`src/rtl/video_pkg.sv`:
```
// Shared video-pipeline types: RGB pixel struct, stage FSM states, header decode.
package video_pkg;

  localparam int unsigned CH_W = 8;

  typedef struct packed {
    logic [CH_W-1:0] r;
    logic [CH_W-1:0] g;
    logic [CH_W-1:0] b;
  } rgb_t;

  typedef enum logic [2:0] {IDLE, PASS, FILL, STREAM, FLUSH} state_t;

  // A packet whose header has a zero blue low nibble carries video pixels.
  function automatic logic is_video_hdr(input logic [3*CH_W-1:0] data);
    return data[3:0] == 4'h0;
  endfunction

endpackage

```
`src/rtl/rgb_tap3.sv`:
```
// Combinational [1 2 1]/4 filter applied independently to each colour channel.
module rgb_tap3
  import video_pkg::*;
(
  input  rgb_t a,
  input  rgb_t b,
  input  rgb_t c,
  output rgb_t y
);

  // Two extra bits hold the worst case 4*255, so truncation never overflows.
  function automatic logic [CH_W-1:0] tap(input logic [CH_W-1:0] l,
                                          input logic [CH_W-1:0] m,
                                          input logic [CH_W-1:0] r);
    logic [CH_W+1:0] s;
    s = {2'b00, l} + {1'b0, m, 1'b0} + {2'b00, r};
    return s[CH_W+1:2];
  endfunction

  // Per-channel filter.
  always_comb begin
    y.r = tap(a.r, b.r, c.r);
    y.g = tap(a.g, b.g, c.g);
    y.b = tap(a.b, b.b, c.b);
  end

endmodule

```
`src/rtl/video_hsmooth.sv`:
```
// Horizontal 3-tap smoothing stage for the RGB Avalon-ST video stream.
// Edge pixels are replicated; control packets and bypassed frames pass unchanged.
module video_hsmooth
  import video_pkg::*;
#(
  parameter int unsigned IMAGE_W = 640
) (
  input  logic        clk,
  input  logic        reset,
  input  logic [23:0] sink_data,
  input  logic        sink_valid,
  output logic        sink_ready,
  input  logic        sink_sop,
  input  logic        sink_eop,
  output logic [23:0] source_data,
  output logic        source_valid,
  input  logic        source_ready,
  output logic        source_sop,
  output logic        source_eop,
  input  logic        mode
);

  localparam int unsigned XW = (IMAGE_W > 1) ? $clog2(IMAGE_W) : 1;
  localparam logic [XW-1:0] XLast = XW'(IMAGE_W - 1);

  state_t      state_q, state_d;
  logic [XW-1:0] x_q, x_d;
  rgb_t        prev_q, prev_d, cur_q, cur_d;
  logic        cur_eop_q, cur_eop_d;
  logic [23:0] out_data_q, out_data_d;
  logic        out_valid_q, out_valid_d, out_sop_q, out_sop_d, out_eop_q, out_eop_d;

  logic        adv, pend_flush, acc, x_last, line_end;
  logic [XW-1:0] x_inc;
  rgb_t        tap_c, tap_y;

  // Right tap is the incoming pixel while streaming, otherwise the replicated held pixel.
  assign tap_c = (state_q == STREAM && !pend_flush) ? rgb_t'(sink_data) : cur_q;

  rgb_tap3 u_tap (
    .a (prev_q),
    .b (cur_q),
    .c (tap_c),
    .y (tap_y)
  );

  // Handshake and line-position decode.
  always_comb begin
    adv        = !out_valid_q | source_ready;
    // A new sop while a pixel is held must first flush that pixel.
    pend_flush = sink_valid & sink_sop & (state_q == STREAM);
    sink_ready = !reset & adv & (state_q != FLUSH) & !pend_flush;
    acc        = sink_valid & sink_ready;
    x_last     = (x_q == XLast);
    x_inc      = x_last ? '0 : x_q + XW'(1);
    line_end   = sink_eop | x_last;
  end

  // Next-state, window and output-register logic.
  always_comb begin
    state_d     = state_q;
    x_d         = x_q;
    prev_d      = prev_q;
    cur_d       = cur_q;
    cur_eop_d   = cur_eop_q;
    out_data_d  = out_data_q;
    out_valid_d = out_valid_q;
    out_sop_d   = out_sop_q;
    out_eop_d   = out_eop_q;
    if (adv) begin
      out_valid_d = 1'b0;
      out_sop_d   = 1'b0;
      out_eop_d   = 1'b0;
    end
    if (acc && sink_sop) begin
      out_valid_d = 1'b1;
      out_data_d  = sink_data;
      out_sop_d   = 1'b1;
      out_eop_d   = sink_eop;
      x_d         = '0;
      if (sink_eop)                              state_d = IDLE;
      else if (is_video_hdr(sink_data) && mode)  state_d = FILL;
      else                                       state_d = PASS;
    end else if (acc) begin
      case (state_q)
        PASS: begin
          out_valid_d = 1'b1;
          out_data_d  = sink_data;
          out_eop_d   = sink_eop;
          if (sink_eop) state_d = IDLE;
        end
        FILL: begin
          prev_d    = rgb_t'(sink_data);
          cur_d     = rgb_t'(sink_data);
          cur_eop_d = sink_eop;
          x_d       = x_inc;
          state_d   = line_end ? FLUSH : STREAM;
        end
        STREAM: begin
          out_valid_d = 1'b1;
          out_data_d  = tap_y;
          prev_d      = cur_q;
          cur_d       = rgb_t'(sink_data);
          cur_eop_d   = sink_eop;
          x_d         = x_inc;
          if (line_end) state_d = FLUSH;
        end
        default: ;  // IDLE drops stray words outside a packet
      endcase
    end else if (adv && (state_q == FLUSH || pend_flush)) begin
      out_valid_d = 1'b1;
      out_data_d  = tap_y;
      out_eop_d   = (state_q == FLUSH) & cur_eop_q;
      state_d     = ((state_q == FLUSH) && cur_eop_q) ? IDLE : FILL;
    end
  end

  // State and datapath registers.
  always_ff @(posedge clk) begin
    if (reset) begin
      state_q     <= IDLE;
      x_q         <= '0;
      prev_q      <= '0;
      cur_q       <= '0;
      cur_eop_q   <= 1'b0;
      out_data_q  <= '0;
      out_valid_q <= 1'b0;
      out_sop_q   <= 1'b0;
      out_eop_q   <= 1'b0;
    end else begin
      state_q     <= state_d;
      x_q         <= x_d;
      prev_q      <= prev_d;
      cur_q       <= cur_d;
      cur_eop_q   <= cur_eop_d;
      out_data_q  <= out_data_d;
      out_valid_q <= out_valid_d;
      out_sop_q   <= out_sop_d;
      out_eop_q   <= out_eop_d;
    end
  end

  assign source_data  = out_data_q;
  assign source_valid = out_valid_q;
  assign source_sop   = out_sop_q;
  assign source_eop   = out_eop_q;

endmodule

```
`config.mk`:
```
export PLATFORM = asap7
export DESIGN_NAME = video_hsmooth
export DESIGN_NICKNAME = d
export VERILOG_FILES = /design/src/rtl/video_pkg.sv /design/src/rtl/rgb_tap3.sv /design/src/rtl/video_hsmooth.sv
export SDC_FILE = /design/constraint.sdc
export NUM_CORES = 1
export LEC_CHECK = 0
export ABC_AREA = 1
export BUFFER_PORTS_ARGS = -buffer_cell BUFx2_ASAP7_75t_R
export CAP_MARGIN = 20
export CORE_MARGIN = 1.2
export CORE_UTILIZATION = 57
export CORNER = WC
export DETAILED_ROUTE_END_ITERATION = 7
export HOLD_SLACK_MARGIN = 2.0
export PLACE_DENSITY = 0.89
export SYNTH_ARGS = -nofsm -noshare
export SYNTH_HDL_FRONTEND = slang
export SYNTH_HIERARCHICAL = 1
export SYNTH_MINIMUM_KEEP_SIZE = 0
export SYNTH_SLANG_ARGS = --single-unit
```
`constraint.sdc`:
```
# times in ps, capacitances in fF
create_clock -name clk -period 1761 [get_ports clk]
set_input_delay 176.1 -clock clk [delete_from_list [all_inputs] [get_ports clk]]
set_output_delay 176.1 -clock clk [all_outputs]
set_load 2 [all_outputs]
```
`asap7_excerpts/config.mk`:
```
# Excerpt of asap7/config.mk
# A value set with ?= is a default, which the design's own settings replace.
export DONT_USE_CELLS          = *x1p*_ASAP7* *xp*_ASAP7*
export DONT_USE_CELLS          += SDF* ICG*
export IO_PLACER_H             ?= M4
export IO_PLACER_V             ?= M5
export PLACE_DENSITY ?= 0.60
export MIN_ROUTING_LAYER       ?= M2
export MIN_CLK_ROUTING_LAYER   ?= M4
export MAX_ROUTING_LAYER       ?= M7
```
`asap7_excerpts/tech.lef`:
```
# Excerpt of asap7/lef/asap7_tech_1x_201209.lef
LAYER M2
  TYPE ROUTING ;
  DIRECTION HORIZONTAL ;
  WIDTH 0.018 ;
  PITCH 0.045 0.036 ;
END M2
LAYER M3
  TYPE ROUTING ;
  DIRECTION VERTICAL ;
  PITCH 0.036 ;
  WIDTH 0.018 ;
END M3
LAYER M4
  TYPE ROUTING ;
  DIRECTION HORIZONTAL ;
  PITCH 0.048 ;
  WIDTH 0.024 ;
END M4
LAYER M5
  TYPE ROUTING ;
  DIRECTION VERTICAL ;
  PITCH 0.048 ;
  WIDTH 0.024 ;
END M5
LAYER M6
  TYPE ROUTING ;
  DIRECTION HORIZONTAL ;
  PITCH 0.064 ;
  WIDTH 0.032 ;
END M6
LAYER M7
  TYPE ROUTING ;
  DIRECTION VERTICAL ;
  PITCH 0.064 ;
  WIDTH 0.032 ;
  TYPE ROUTING ;
  DIRECTION VERTICAL ;
END M7
# Excerpt of asap7/lef/asap7sc7p5t_28_R_1x_220121a.lef
SITE asap7sc7p5t
  CLASS CORE ;
  SIZE 0.054 BY 0.270 ;
END asap7sc7p5t
```
`asap7_excerpts/setRC.tcl`:
```
# Excerpt of asap7/setRC.tcl
# kohm/um and fF/um, for estimates until the routed wires are extracted.
set_layer_rc -layer M2 -resistance 4.62311E-02 -capacitance 1.84542E-01
set_layer_rc -layer M3 -resistance 3.63251E-02 -capacitance 1.53955E-01
set_layer_rc -layer M4 -resistance 2.03083E-02 -capacitance 1.89434E-01
set_layer_rc -layer M5 -resistance 1.93005E-02 -capacitance 1.71593E-01
set_layer_rc -layer M6 -resistance 1.18619E-02 -capacitance 1.76146E-01
set_layer_rc -layer M7 -resistance 1.25311E-02 -capacitance 1.47030E-01
set_wire_rc -signal -resistance 3.23151E-02 -capacitance 1.73323E-01
set_wire_rc -clock -resistance 5.13971E-02 -capacitance 1.44549E-01
```
`asap7_excerpts/cells.lib`:
```
/* Parts of the Liberty data used for synthesis and timing (excerpt, values as in the source).
   Cells: for some kinds of gate, the type with the most instances after synthesis of run 1. It also
   covers part of the worst setup path after layout of run 1. Delay tables are given for some arcs
   of that path, cut to the rows and columns near its slews and loads. Of an arc's conditions, only
   those that set its delay on the path are kept. Further tables are examples, with their first few
   index points only. All files have the units and conditions of the first. Everything else is left
   out. */
/* asap7/lib/NLDM/asap7sc7p5t_INVBUF_RVT_SS_nldm_220122.lib.gz */
library (asap7sc7p5t_INVBUF_RVT_SS_nldm_211120) {
  delay_model : table_lookup;
  capacitive_load_unit (1,ff);
  leakage_power_unit : "1pW";
  time_unit : "1ps";
  voltage_unit : "1V";
  nom_temperature : 100;
  nom_voltage : 0.63;
  operating_conditions (PVT_0P63V_100C) {
    process : 1;
    temperature : 100;
    voltage : 0.63;
  }
  lu_table_template (delay_template_7x7_x1) {
    variable_1 : input_net_transition;
    variable_2 : total_output_net_capacitance;
  }
  cell (BUFx3_ASAP7_75t_R) {
    area : 0.08748;
    pin (Y) {
      direction : output;
      function : "A";
      max_capacitance : 92.16;
      timing () {
        related_pin : "A";
        timing_sense : positive_unate;
        timing_type : combinational;
        cell_rise (delay_template_7x7_x1) {
          index_1 ("10, 20, 40, 80");
          index_2 ("23.04, 46.08, 92.16");
          values ( \
            "71.3093, 120.657, 219.173", \
            "75.0318, 124.384, 222.905", \
            "81.7746, 131.14, 229.669", \
            "91.8163, 141.166, 239.709" \
          );
        }
      }
    }
    pin (A) {
      direction : input;
      capacitance : 0.587707;
    }
  }
  cell (INVx1_ASAP7_75t_R) {
    area : 0.04374;
    leakage_power () {
      value : 707.158;
    }
    pin (Y) {
      direction : output;
      function : "!A";
      max_capacitance : 46.08;
    }
    pin (A) {
      direction : input;
      capacitance : 0.578766;
    }
  }
}
/* asap7/lib/NLDM/asap7sc7p5t_OA_RVT_SS_nldm_211120.lib.gz */
library (asap7sc7p5t_OA_RVT_SS_nldm_211120) {
  lu_table_template (delay_template_7x7_x1) {
    variable_1 : input_net_transition;
    variable_2 : total_output_net_capacitance;
  }
  power_lut_template (power_template_7x7_x1) {
    variable_1 : input_transition_time;
    variable_2 : total_output_net_capacitance;
  }
  cell (OA21x2_ASAP7_75t_R) {
    area : 0.10206;
    leakage_power () {
      value : 2495.68;
    }
    pin (Y) {
      direction : output;
      function : "(A1 * B) + (A2 * B)";
      max_capacitance : 92.16;
      internal_power () {
        related_pin : "B";
        when : "(!A1 * A2)";
        rise_power (power_template_7x7_x1) {
          index_1 ("5, 10, 20");
          index_2 ("1.44, 2.88");
          values ( \
            "0.137654, 0.143701", \
            "0.135728, 0.141562", \
            "0.132475, 0.137758" \
          );
        }
      }
    }
    pin (A1) {
      direction : input;
      capacitance : 0.513005;
    }
    pin (A2) {
      direction : input;
      capacitance : 0.542924;
    }
    pin (B) {
      direction : input;
      capacitance : 0.531608;
    }
  }
  cell (OAI21x1_ASAP7_75t_R) {
    area : 0.11664;
    pin (Y) {
      direction : output;
      function : "(!A1 * !A2) + (!B)";
      max_capacitance : 46.08;
      timing () {
        related_pin : "A2";
        timing_sense : negative_unate;
        timing_type : combinational;
        cell_rise (delay_template_7x7_x1) {
          index_1 ("10, 20, 40, 80");
          index_2 ("0.72, 1.44");
          values ( \
            "16.3733, 20.9956", \
            "18.913, 23.5581", \
            "23.016, 28.2691", \
            "28.5238, 35.1494" \
          );
        }
      }
    }
    pin (A1) {
      direction : input;
      capacitance : 1.02824;
    }
    pin (A2) {
      direction : input;
      capacitance : 0.874367;
    }
    pin (B) {
      direction : input;
      capacitance : 1.16756;
    }
  }
}
/* asap7/lib/NLDM/asap7sc7p5t_SEQ_RVT_SS_nldm_220123.lib */
library (asap7sc7p5t_SEQ_RVT_SS_nldm_220123) {
  lu_table_template (delay_template_7x7) {
    variable_1 : input_net_transition;
    variable_2 : total_output_net_capacitance;
  }
  cell (DFFHQNx1_ASAP7_75t_R) {
    area : 0.2916;
    pin (QN) {
      direction : output;
      function : "IQN";
      max_capacitance : 46.08;
      timing () {
        related_pin : "CLK";
        timing_sense : non_unate;
        timing_type : rising_edge;
        cell_fall (delay_template_7x7) {
          index_1 ("20, 40, 80");
          index_2 ("2.88, 5.76, 11.52, 23.04");
          values ( \
            "95.7604, 114.813, 145.952, 203.077", \
            "102.591, 121.647, 152.842, 209.916", \
            "113.216, 132.27, 163.476, 220.554" \
          );
        }
      }
    }
    pin (CLK) {
      direction : input;
      capacitance : 0.446638;
    }
    pin (D) {
      direction : input;
      capacitance : 0.524726;
    }
    ff (IQN,IQNN) {
      clocked_on : "CLK";
      next_state : "!D";
    }
  }
}
/* asap7/lib/NLDM/asap7sc7p5t_SIMPLE_RVT_SS_nldm_211120.lib.gz */
library (asap7sc7p5t_SIMPLE_RVT_SS_nldm_211120) {
  lu_table_template (delay_template_7x7_x1) {
    variable_1 : input_net_transition;
    variable_2 : total_output_net_capacitance;
  }
  cell (FAx1_ASAP7_75t_R) {
    area : 0.20412;
    pin (CON) {
      direction : output;
      function : "(!A * !B) + (!A * !CI) + (!B * !CI)";
      max_capacitance : 46.08;
    }
    pin (SN) {
      direction : output;
      function : "(A * B * !CI) + (A * !B * CI) + (!A * B * CI) + (!A * !B * !CI)";
      max_capacitance : 46.08;
      timing () {
        related_pin : "CI";
        timing_sense : positive_unate;
        timing_type : combinational;
        when : "(!A * B)";
        cell_fall (delay_template_7x7_x1) {
          index_1 ("10, 20, 40");
          index_2 ("2.88, 5.76, 11.52");
          values ( \
            "123.472, 210.857, 384.517", \
            "126.206, 213.681, 387.4", \
            "131.954, 219.556, 393.274" \
          );
        }
      }
    }
    pin (A) {
      direction : input;
      capacitance : 1.68142;
    }
    pin (B) {
      direction : input;
      capacitance : 1.83977;
    }
    pin (CI) {
      direction : input;
      capacitance : 1.3961;
    }
  }
  cell (NOR2x1_ASAP7_75t_R) {
    area : 0.08748;
    leakage_power () {
      value : 1352.53;
    }
    pin (Y) {
      direction : output;
      function : "(!A * !B)";
      max_capacitance : 46.08;
      timing () {
        related_pin : "A";
        timing_sense : negative_unate;
        timing_type : combinational;
        cell_fall (delay_template_7x7_x1) {
          index_1 ("10, 20, 40, 80");
          index_2 ("0.72, 1.44");
          values ( \
            "13.7228, 17.4208", \
            "17.4058, 21.118", \
            "23.6587, 28.3449", \
            "32.5823, 38.8807" \
          );
        }
      }
    }
    pin (A) {
      direction : input;
      capacitance : 0.940205;
    }
    pin (B) {
      direction : input;
      capacitance : 0.955654;
    }
  }
}
```
# Yosys cells after proc, flatten, opt, wreduce, memory -nomap -nowiden

Cells that the tools add are included.

Muxes and demuxes: 29
$add $sub $neg: 7
Eq/ne operators: 10
Divide/modulo/power cells: 0
Magnitude comparators: 0
Reduce and logical (&&, ||, !) cells: 21
Shift operators: 0
Multiply operators: 0
Bitwise gates (word level): 10

Operator list:

| cell                                                                     | count |
|---|---|
| 24-bit 2-to-1 mux                                                        | 4 |
| 24-bit one-hot mux with 2 select lines                                   | 2 |
| 10-bit by 8-bit adder with 10-bit output                                 | 3 |
| 8-bit by 9-bit adder with 10-bit output                                  | 3 |
| 3-bit 2-to-1 mux                                                         | 6 |
| 1-bit 2-to-1 mux                                                         | 12 |
| 10-bit by 1-bit adder with 10-bit output (second input constant)         | 1 |
| 10-bit == test (second input constant)                                   | 1 |
| 10-bit 2-to-1 mux                                                        | 1 |
| 3-bit one-hot mux with 3 select lines                                    | 1 |
| 1-bit bitwise AND                                                        | 7 |
| 3-bit by 2-bit == test with 1-bit output (second input constant)         | 2 |
| 2-bit 2-to-1 mux                                                         | 3 |
| 3-bit AND reduction                                                      | 2 |
| 2-bit OR reduction                                                       | 3 |
| 1-bit logical AND                                                        | 5 |
| 5-bit by 1-bit inequality test with 1-bit output (second input constant) | 1 |
| 4-bit zero test                                                          | 1 |
| 4-bit by 1-bit inequality test with 1-bit output (second input constant) | 1 |
| 4-bit by 3-bit inequality test with 1-bit output (second input constant) | 1 |
| 4-bit inequality test (second input constant)                            | 1 |
| 2-bit AND reduction                                                      | 2 |
| 4-bit AND reduction                                                      | 1 |
| 2-bit nonzero test                                                       | 2 |
| other kinds (8)                                                          | 11 |

RAM bits: 0
Memories: 0
Register bits after elaboration: 89
Bits in latches: 0
Input bits: 31
Memory bits (read-only): 0
Word-level logic and storage cells: 90

# Logic depth before layout (Yosys ltp)

Gate-level depths: netlist of run 1.

Word-level depth: 9
Depth in mapped cells: 17
Gate-level depth less buffers: 16

# Modules after synthesis

Netlist of run 1, hierarchy kept.

By module, submodules not included:

| module        | cells each | instances | area each (µm²) |
|---|---|---|---|
| video_hsmooth | 666        | 1         | 75.102 |
| rgb_tap3      | 200        | 1         | 22.891 |

# Worst setup path after synthesis of run 1

OpenSTA, ideal clock, no wires.

Path kind: input to register
Start: in sink_valid
End: reg out_data_q[23], in the netlist source_data[23]
Library setup time: 30.0 ps
Stages on the path: 13
Slack: 930.0 ps
Arrival: 801.0 ps
Cell sequence: NAND2x1 AND3x1 BUFx2 BUFx2 AO21x1 FAx1 FAx1 AND3x1 OAI21x1 OAI21x1 NOR2x1 AO21x1 AOI21x1

RTL lines:

| element              | line                 | source |
|---|---|---|
| start, declared      | video_hsmooth.sv:11  | `input logic sink_valid,` |
| end signal, assigned | video_hsmooth.sv:136 | `out_data_q <= out_data_d;` |
| end, declared        | video_hsmooth.sv:30  | `logic [23:0] out_data_q, out_data_d;` |

# Cells and area after synthesis of run 1, for the excerpt's cell types

Instances and area:

| cell                          | count | area (µm²) |
|---|---|---|
| INVx1                         | 171   | 7.480 |
| OA21x2                        | 128   | 13.064 |
| NOR2x1                        | 90    | 7.873 |
| DFFHQNx1                      | 89    | 25.952 |
| FAx1                          | 24    | 4.899 |
| OAI21x1                       | 19    | 2.216 |
| BUFx3                         | 2     | 0.175 |
| types not in the excerpt (28) | 343   | 36.333 |
| total                         | 866   | 97.992 |

# Worst setup path after layout of run 1, arc by arc

Loads are pin plus wire capacitance. Wire resistance can move a delay away from a plain table lookup.

Path kind: register to register
Launch clock arrival: 96.7 ps

Arc by arc:

| cell     | timing arc | edge in and out | input wire delay (ps) | slew at the input (ps) | load capacitance (fF) | cell delay (ps) | arrival at the output (ps) |
|---|---|---|---|---|---|---|---|
| DFFHQNx1 | CLK -> QN  | rise -> fall    | 0.0                   | 43.6                   | 9.19                  | 140.5           | 237.2 |
| NOR2x2   | A -> Y     | fall -> rise    | 0.8                   | 119.8                  | 8.11                  | 59.6            | 297.6 |
| AND3x1   | A -> Y     | rise -> rise    | 1.2                   | 83.4                   | 0.68                  | 51.4            | 350.2 |
| BUFx3    | A -> Y     | rise -> rise    | 0.0                   | 21.1                   | 42.02                 | 109.7           | 459.9 |
| NOR2x1   | B -> Y     | rise -> fall    | 12.6                  | 224.2                  | 0.63                  | 43.2            | 515.8 |
| AO21x1   | B -> Y     | fall -> fall    | 0.0                   | 46.1                   | 1.46                  | 45.4            | 561.2 |
| FAx1     | CI -> SN   | fall -> fall    | 0.1                   | 26.3                   | 3.57                  | 147.6           | 708.9 |
| FAx1     | B -> CON   | fall -> rise    | 0.4                   | 171.5                  | 1.54                  | 85.3            | 794.6 |
| AND3x1   | B -> Y     | rise -> rise    | 0.1                   | 108.0                  | 2.06                  | 64.3            | 859.1 |
| OAI21x1  | A2 -> Y    | rise -> fall    | 0.1                   | 40.6                   | 2.53                  | 28.1            | 887.4 |
| OAI21x1  | A2 -> Y    | fall -> rise    | 0.2                   | 34.5                   | 1.03                  | 24.1            | 911.7 |
| NOR2x1   | A -> Y     | rise -> fall    | 0.1                   | 29.7                   | 0.60                  | 19.7            | 931.5 |
| AO21x1   | B -> Y     | fall -> fall    | 0.0                   | 36.1                   | 0.93                  | 40.0            | 971.5 |
| AOI21x1  | A2 -> Y    | fall -> rise    | 0.1                   | 19.9                   | 0.58                  | 17.8            | 989.4 |

Arrival: 989.4 ps
Data required time: 1840.5 ps
Slack: 851.0 ps

==> results of run 1 <==
[cells in the final DEF (no fill, tap or decap), types with 3 or more instances in the layout]
master | synthesis | final
AND3x1_ASAP7_75t_R | 12 | 12
BUFx2_ASAP7_75t_R | 33 | 66
FAx1_ASAP7_75t_R | 24 | 24
NOR2x2_ASAP7_75t_R | 3 | 3
INVx3_ASAP7_75t_R | 2 | 4
NOR2x1_ASAP7_75t_R | 90 | 90
XOR2x2_ASAP7_75t_R | 21 | 21
NAND3x1_ASAP7_75t_R | 9 | 9
AOI21x1_ASAP7_75t_R | 54 | 54
BUFx4_ASAP7_75t_R | 0 | 9
AND2x2_ASAP7_75t_R | 11 | 11
NAND2x2_ASAP7_75t_R | 5 | 5
AO21x1_ASAP7_75t_R | 79 | 79
INVx1_ASAP7_75t_R | 171 | 170
XNOR2x2_ASAP7_75t_R | 4 | 4
XOR2x1_ASAP7_75t_R | 6 | 6
OAI21x1_ASAP7_75t_R | 19 | 19
NAND2x1_ASAP7_75t_R | 74 | 74
INVx2_ASAP7_75t_R | 7 | 8
DFFHQNx1_ASAP7_75t_R | 89 | 89
OA21x2_ASAP7_75t_R | 128 | 128
XNOR2x1_ASAP7_75t_R | 4 | 4
[kinds of logic after synthesis]
logic type	synth area share (%)
xor+xnor	5.877
buf+inv	11.64
flops	26.48
compound gates	30.00
simple gates	20.87
fa+ha+maj	5.133
[path summary, 6_finish.rpt]
path | start | end | slack [ps] | cells past startpoint
worst max-delay path | state_q[1] | source_data[23] | 851 | 13
worst min-delay path | x_q[7] | x_q[7] | 94 | 1
worst max register to register | state_q[1] | source_data[23] | 851 | 13
worst min register to register | x_q[7] | x_q[7] | 94 | 1
[power by group through the flow]
stage                     sequential [W]  clock [W]  combinational, W
after floorplan                0.0000525          0         0.0000207
after global placement         0.0000528          0         0.0000239
after detailed placement       0.0000528          0         0.0000241
after CTS                      0.0000508  0.0000283         0.0000242
after global routing           0.0000508  0.0000298         0.0000253
final                          0.0000507  0.0000282         0.0000241
[worst max-delay path: stages, from the launching register on]
cell and delay (ps):
DFFHQNx1_ASAP7_75t_R 140, NOR2x2_ASAP7_75t_R 60, AND3x1_ASAP7_75t_R 51, BUFx3_ASAP7_75t_R 110
NOR2x1_ASAP7_75t_R 43, AO21x1_ASAP7_75t_R 45, FAx1_ASAP7_75t_R 148, FAx1_ASAP7_75t_R 85
AND3x1_ASAP7_75t_R 64, OAI21x1_ASAP7_75t_R 28, OAI21x1_ASAP7_75t_R 24, NOR2x1_ASAP7_75t_R 20
AO21x1_ASAP7_75t_R 40, AOI21x1_ASAP7_75t_R 18
[routing by layer]
layer	global-route usage, %	routed length [µm]	up-vias
M1	-	-	2716
M2	19.78	629	3652
M3	18.17	853	316
M4	1.779	146	52
M5	2.881	55	0
M6	0	0	0
M7	0	0	-
[final cells by class]
type | count | area [µm²] | share of cell area (%)
clock inverter | 5 | 0.4666 | 0.4489
multi-input combinational | 558 | 60.64 | 58.35
sequential | 89 | 25.95 | 24.97
tap | 96 | 2.799 | 2.694
timing repair buffer | 66 | 4.826 | 4.644
clock buffer | 11 | 1.196 | 1.150
inverter | 180 | 8.048 | 7.744
[registers in the layout (all words and copies together), names as in the netlist]
signal,count
source_data,24
state_q,3
source_valid,1
cur_q,24
source_sop,1
x_q,10
prev_q,24
cur_eop_q,1
source_eop,1
[metrics by stage]
step                setup slack [ps]  instance area (µm²)   power (W)  std cells
floorplan                      930.0                97.99  0.00007327        866
global placement               807.7                102.3  0.00007668        989
detailed placement             800.0                102.3  0.00007694        989
CTS                            859.0                103.9   0.0001033       1005
global route                   820.8                103.9   0.0001060       1005
finish                         851.0                103.9   0.0001030       1005
==> results summary, run 1 <==
The number of instances in the synthesized netlist came out at ~870. The longest clock path from root to sink contains 2 buffers. For this design the total switching power over the nets is around 0.000031 W.

The via count of the routed design came out at a little under 7000. The filler cells instantiated in the layout total 909. The final layout contains routed wiring with a total length of approximately 1.7 mm. For the pin with the worst max-slew slack, the measured transition is 225.2 ps. The global routing usage summed across all routing layers came out at under 10%. The maximum fanout along the worst path came out at 48. The largest voltage drop on the vdd net came out at between 0.0004 and 0.0005 V. Buffers inserted to repair hold after CTS numbered 0. The worst path required time is ~1800 ps. The mapped netlist covers around 98 µm².

The clock tree from TritonCTS is built. Static timing analysis puts the maximum clock frequency at between 1 and 1.5 GHz. Measured against its own limit, the worst slew margin works out to 29.64%.

The global placement routability congestion is around 0.57. The setup-violating endpoint count in the final report is 0. The max-slew violation count is 0.

The switching share of power is between 30% and 40%. The share of total power dissipated in the clock network is between 20% and 30%. The via-per-instance ratio is 6.702. The fraction of synthesis flops using an asynchronous set or reset pin is 0%. The count of instances resized after the clock tree is built came out at 0. The number of storage elements in the synthesis netlist came out at 89. The cell sitting at the root of the clock tree is a BUFx4_ASAP7_75t_R.

The yosys synthesis warning count is 33. Sequential cells burn around half of the power. The die is around 16 µm tall.

roughly 60 I/O pins were placed. Dividing total power by cell area gives a power density of slightly below 1000 nW/µm². The fraction of layout instances using a drive strength above 1 is between 30 and 40%. The tightest min-delay check is of the reg2reg type. The clock skew is around 7.4 ps. Setup repair after global routing left no endpoint under its margin. Summed over all failing endpoints, the final setup total negative slack is 0 ps. For the worst-skew pair, the clock arrives at the later sink with an insertion delay of 98 ps. In the post-synthesis netlist, the biggest area contributors are DFFHQNx1_ASAP7_75t_R 26%, OA21x2_ASAP7_75t_R 13%, NOR2x1_ASAP7_75t_R 8.0%, INVx1_ASAP7_75t_R 7.6%, AO21x1_ASAP7_75t_R 7.1%.

CTS saw between 80 and 90 sinks. The first detailed-routing pass ran for 4 iterations. The clock period minus final worst setup slack is just over 900 ps.

From synthesis to final layout, the design area changed by 6.056%. The worst setup path is launched from a flip-flop. The number of distinct library cells after synthesis is 35. Hold timing on the final database bottoms out at a slack of roughly 94 ps.

The residual antenna-violating net count after detailed routing came out at 0. The total internal power is ~0.00007 W. The first-iteration detailed-routing DRC count is roughly 130. The final hold violation count was 0.

The average cell area after synthesis is approximately 0.11 µm². The capturing element type of the critical path is a flip-flop. The via count of the first global-routing pass came to between 6000 and 7000. Clock-pin slew was measured on the worst setup and hold paths at 44 ps. The total overflow left after global routing is 0.

The net count of the finished layout is between 900 and 1000. The number of H-tree branching levels is 3. The proportion of synthesized chip area in sequential cells came out at a little over a quarter. The synthesized design spends more area on one cell type than any other, namely DFFHQNx1_ASAP7_75t_R. Entering global routing, the biggest net connects 49 pins. The period utilization came out at between 50% and 60%. The number of cell rows is 48. The max-capacitance violation count came out at 0. The HPWL after detailed placement came out at 1.249 mm. The net count after synthesis came out at between 900 and 1000. The worst path arrival time came out at 989 ps. Measured along the x axis, the die boundary spans 15.51 µm. The most used flip-flop cell after synthesis is DFFHQNx1_ASAP7_75t_R. The starting density of the core came out at between 50% and 60%.

The total leakage power is 1359 nW. The die area came out at 240.6 µm². The post-CTS setup buffer count came out at 0. The post-detailed-route DRC marker count is 0. Yosys instantiated no cell more often than INVx1_ASAP7_75t_R.

The commonest cells after synthesis are 171 x INVx1_ASAP7_75t_R, 128 x OA21x2_ASAP7_75t_R, 90 x NOR2x1_ASAP7_75t_R. After detailed routing, the average wire length per cell comes to between 1.5 and 2 µm. Measured on the finished design, the core utilization comes to between 60% and 70%. The total core area came out at about 170 µm².

The logic gate share of total power came out at a little under a quarter. The fraction of post-synthesis cell area in the top cell type by area is a little over a quarter. The run finished with clean final reports. Buffers placed on the I/O ports in this run total between 50 and 60.

The number of antenna diodes in the final layout is 0. By startpoint and endpoint, the worst setup path is classified as reg2reg. The CTS buffer count is 9. The global-route wire length before repair is about 2.9 mm.
Note: power is estimated with default switching activity, not from simulation.
==> run 2: changes to the inputs <==
--- a/config.mk
+++ b/config.mk
@@ -9,11 +9,11 @@
 export BUFFER_PORTS_ARGS = -buffer_cell BUFx2_ASAP7_75t_R
 export CAP_MARGIN = 20
 export CORE_MARGIN = 1.2
-export CORE_UTILIZATION = 57
+export CORE_UTILIZATION = 55
 export CORNER = WC
 export DETAILED_ROUTE_END_ITERATION = 7
 export HOLD_SLACK_MARGIN = 2.0
-export PLACE_DENSITY = 0.89
+export PLACE_DENSITY = 0.9
 export SYNTH_ARGS = -nofsm -noshare
 export SYNTH_HDL_FRONTEND = slang
 export SYNTH_HIERARCHICAL = 1
==> constraint.sdc (replaced) <==
# times in ps, capacitances in fF
create_clock -name clk -period 798 [get_ports clk]
set_input_delay 79.8 -clock clk [delete_from_list [all_inputs] [get_ports clk]]
set_output_delay 79.8 -clock clk [all_outputs]
set_load 2 [all_outputs]
==> run 2 against run 1 <==
Combinational power rose by 120%. Die area increased by 3.1%. Final cell count is 0.70% higher. Clock power grew to 2.9 times the previous value. Sequential cell count unchanged. Clock-buffer cell count is 4 higher. Via count grew 0.96%. Utilization fell by 0.18 points. Largest power group unchanged. Highest routed layer unchanged.
==> results summary, run 2 (synthesis results as in run 1) <==
The run finished with clean final reports. The clock insertion delay at the later pin of the skew report is 96 ps (-2 ps). The slack of the critical path came to 26.57 ps (-824.5 ps). The total core area came out at 172.2 µm² (+1.7%).

The global placement routability congestion came out at 0.5665 (-0.16%). The max-capacitance violation count is 0 (unchanged). The number of detailed-route iterations in the first pass is 3 (-1). The number of top-level pins is 59 (unchanged). The via-per-instance ratio came out at 6.720 (+0.27%). The core occupancy in the finished layout came out at 61.19% (-0.18 points). In the layout the commonest cells are 170 x INVx1_ASAP7_75t_R, 128 x OA21x2_ASAP7_75t_R, 90 x NOR2x1_ASAP7_75t_R. The final hold violation count came out at 0 (unchanged). STA classifies the critical path startpoint as a flip-flop. The max-slew violation count came out at 0 (unchanged). The starting density of the core is 56.92% (-0.94 points). The floorplan die height came out at 15.75 µm (+1.5%). The library cell used most frequently in the layout, excluding fill and tap cells, is INVx1_ASAP7_75t_R. The power per standard cell area was 2346 nW/µm² (+140%). Setup repair after global routing left no endpoint under its margin. The clock skew came out at 6.788 ps (-0.5679 ps). The maximum fanout along the worst path was 22 (-54%).

The worst setup path is of the reg2reg kind. The setup slack after placement is 17.03 ps (-783.0 ps). The leftover overflow at the end of global routing came out at 0 (unchanged).

The via count of the first global-routing pass came out at 6463 (+2.3%). The global routing usage summed across all routing layers came to 8.565% (-0.23 points). STA classifies the critical path endpoint as a flip-flop. The area growth from synthesis to layout came out at 7.500%. The total wirelength of the detailed-routed design is 1.702 mm (+1.1%).

The number of nets in the layout came to 966 (+0.73%). The tree is rooted in a BUFx4_ASAP7_75t_R. The largest voltage drop on the vdd net is 0.0008749 V (+120%).

The maximum clock insertion buffer count came out at 2 (unchanged). The CTS buffer count is 9 (unchanged). The via count of the routed design is 6801 (+0.96%). The setup-violating endpoint count in the final report came out at 0 (unchanged). The hold-fix buffer count after cts is 0 (unchanged). The worst path required time came out at 872 ps (-969 ps). The clock-pin slew of the registers on the worst-case setup and hold paths is 41 ps (-2 ps). The worst reg-to-reg path cell count came out at 14 (+1).

The number of H-tree branching levels came out at 3 (unchanged). The wire length per cell after detailed routing came out at 1.682 µm (+0.37%). The residual antenna-violating net count after detailed routing is 0 (unchanged).

The die area is 248.0 µm² (+3.1%). The number of diodes came to 0 (unchanged). The worst hold path cell count came out at 2 (+1). The post-detailed-route DRC marker count is 0 (unchanged). The overall die width came out at 15.75 µm (+1.5%). The global-route wire length before repair is 2.826 mm (-0.88%). The clock period minus final worst setup slack came to 771.4 ps (-138.5 ps). The setup TNS after final layout was 0 ps (unchanged). The total leakage power is 1394 nW (+2.6%). The largest net degree at the start of global routing came out at 52 (+6.1%). The number of buffers added on ports came out at 58 (unchanged). The number of cell rows is 48 (unchanged). The count of clock tree sinks is 89 (unchanged). The first-iteration detailed-routing DRC count came out at 130 (+1.6%). The period utilization is 96.67% (+45 points).

The count of instances resized after the clock tree is built is 0 (unchanged). The fraction of layout instances using a drive strength above 1 is 30.57% (+0.53 points). The worst path arrival time was 845 ps (-144 ps).

The HPWL after detailed placement is 1.266 mm (+1.4%). The maximum operating frequency is 1.296 GHz (+18%). The transition time of the tightest slew-check pin came out at 278.1 ps (+52.99 ps). TritonCTS built the clock tree.

The post-CTS setup buffer count is 0 (unchanged). The worst-case headroom to the max-slew limit came to 13.08% (-17 points). The worst hold slack is 18.82 ps (-75.29 ps).

The min-delay analysis places its worst path in the category in2reg.
-- run 2: cell count changes in the layout (fill, tap and decap cells not counted), moves of 2 or more --
cell,before,now
BUFx2_ASAP7_75t_R,66,70
BUFx24_ASAP7_75t_R,0,2
BUFx5_ASAP7_75t_R,0,2
INVx5_ASAP7_75t_R,2,0
-- run 2: where the power goes --
part           switching [W]  leakage (nW)  internal (W)
Clock              0.0000361          47.0     0.0000468
Sequential        0.00000219           230      0.000109
Combinational      0.0000290          1120     0.0000224
-- run 2: final cells by class --
class                           instances  area [µm²]
Fill cell                             901       66.82
Multi-Input combinational cell        558       60.64
Sequential cell                        89       25.95
Inverter                              180       8.048
Timing Repair Buffer                   73       5.438
Tap cell                               96       2.799
Clock buffer                           15       2.391
Clock inverter                          1     0.07290
-- run 2: metrics by stage --
| stage | power, W | instance area (µm²) | instances |
|---|---|---|---|
| 2_1_floorplan | 0.0001601 | 97.99 | 866 |
| 3_3_place_gp | 0.0001681 | 102.9 | 996 |
| 3_5_place_dp | 0.0001687 | 102.9 | 996 |
| 4_1_cts | 0.0002482 | 105.3 | 1012 |
| 5_1_grt | 0.0002538 | 105.3 | 1012 |
| 6_report | 0.0002471 | 105.3 | 1012 |
-- run 2: final timing paths --
check | end | start | slack (ps)
max | source_data[23] | state_q[2] | 27
min | cur_q[11] | sink_data[11] | 19
max reg2reg | source_data[23] | state_q[2] | 27
min reg2reg | x_q[7] | x_q[7] | 96
-- run 2: critical path, stage by stage, from the launching register on --
cell	delay, ps
DFFHQNx1_ASAP7_75t_R	92
INVx2_ASAP7_75t_R	29
NOR2x2_ASAP7_75t_R	19
AND3x1_ASAP7_75t_R	45
BUFx5_ASAP7_75t_R	61
NOR2x1_ASAP7_75t_R	25
AO21x1_ASAP7_75t_R	40
FAx1_ASAP7_75t_R	148
FAx1_ASAP7_75t_R	89
AND3x1_ASAP7_75t_R	65
OAI21x1_ASAP7_75t_R	29
OAI21x1_ASAP7_75t_R	24
NOR2x1_ASAP7_75t_R	20
AO21x1_ASAP7_75t_R	40
AOI21x1_ASAP7_75t_R	18
-- run 2: routing by layer --
metal / up-vias / track usage [%] / wire length [µm]
M1: 2729 / - / -
M2: 3710 / 18.94 / 636
M3: 320 / 17.80 / 851
M4: 42 / 1.893 / 152
M5: 0 / 2.897 / 61
M6: 0 / 0 / 0
M7: - / 0 / 0
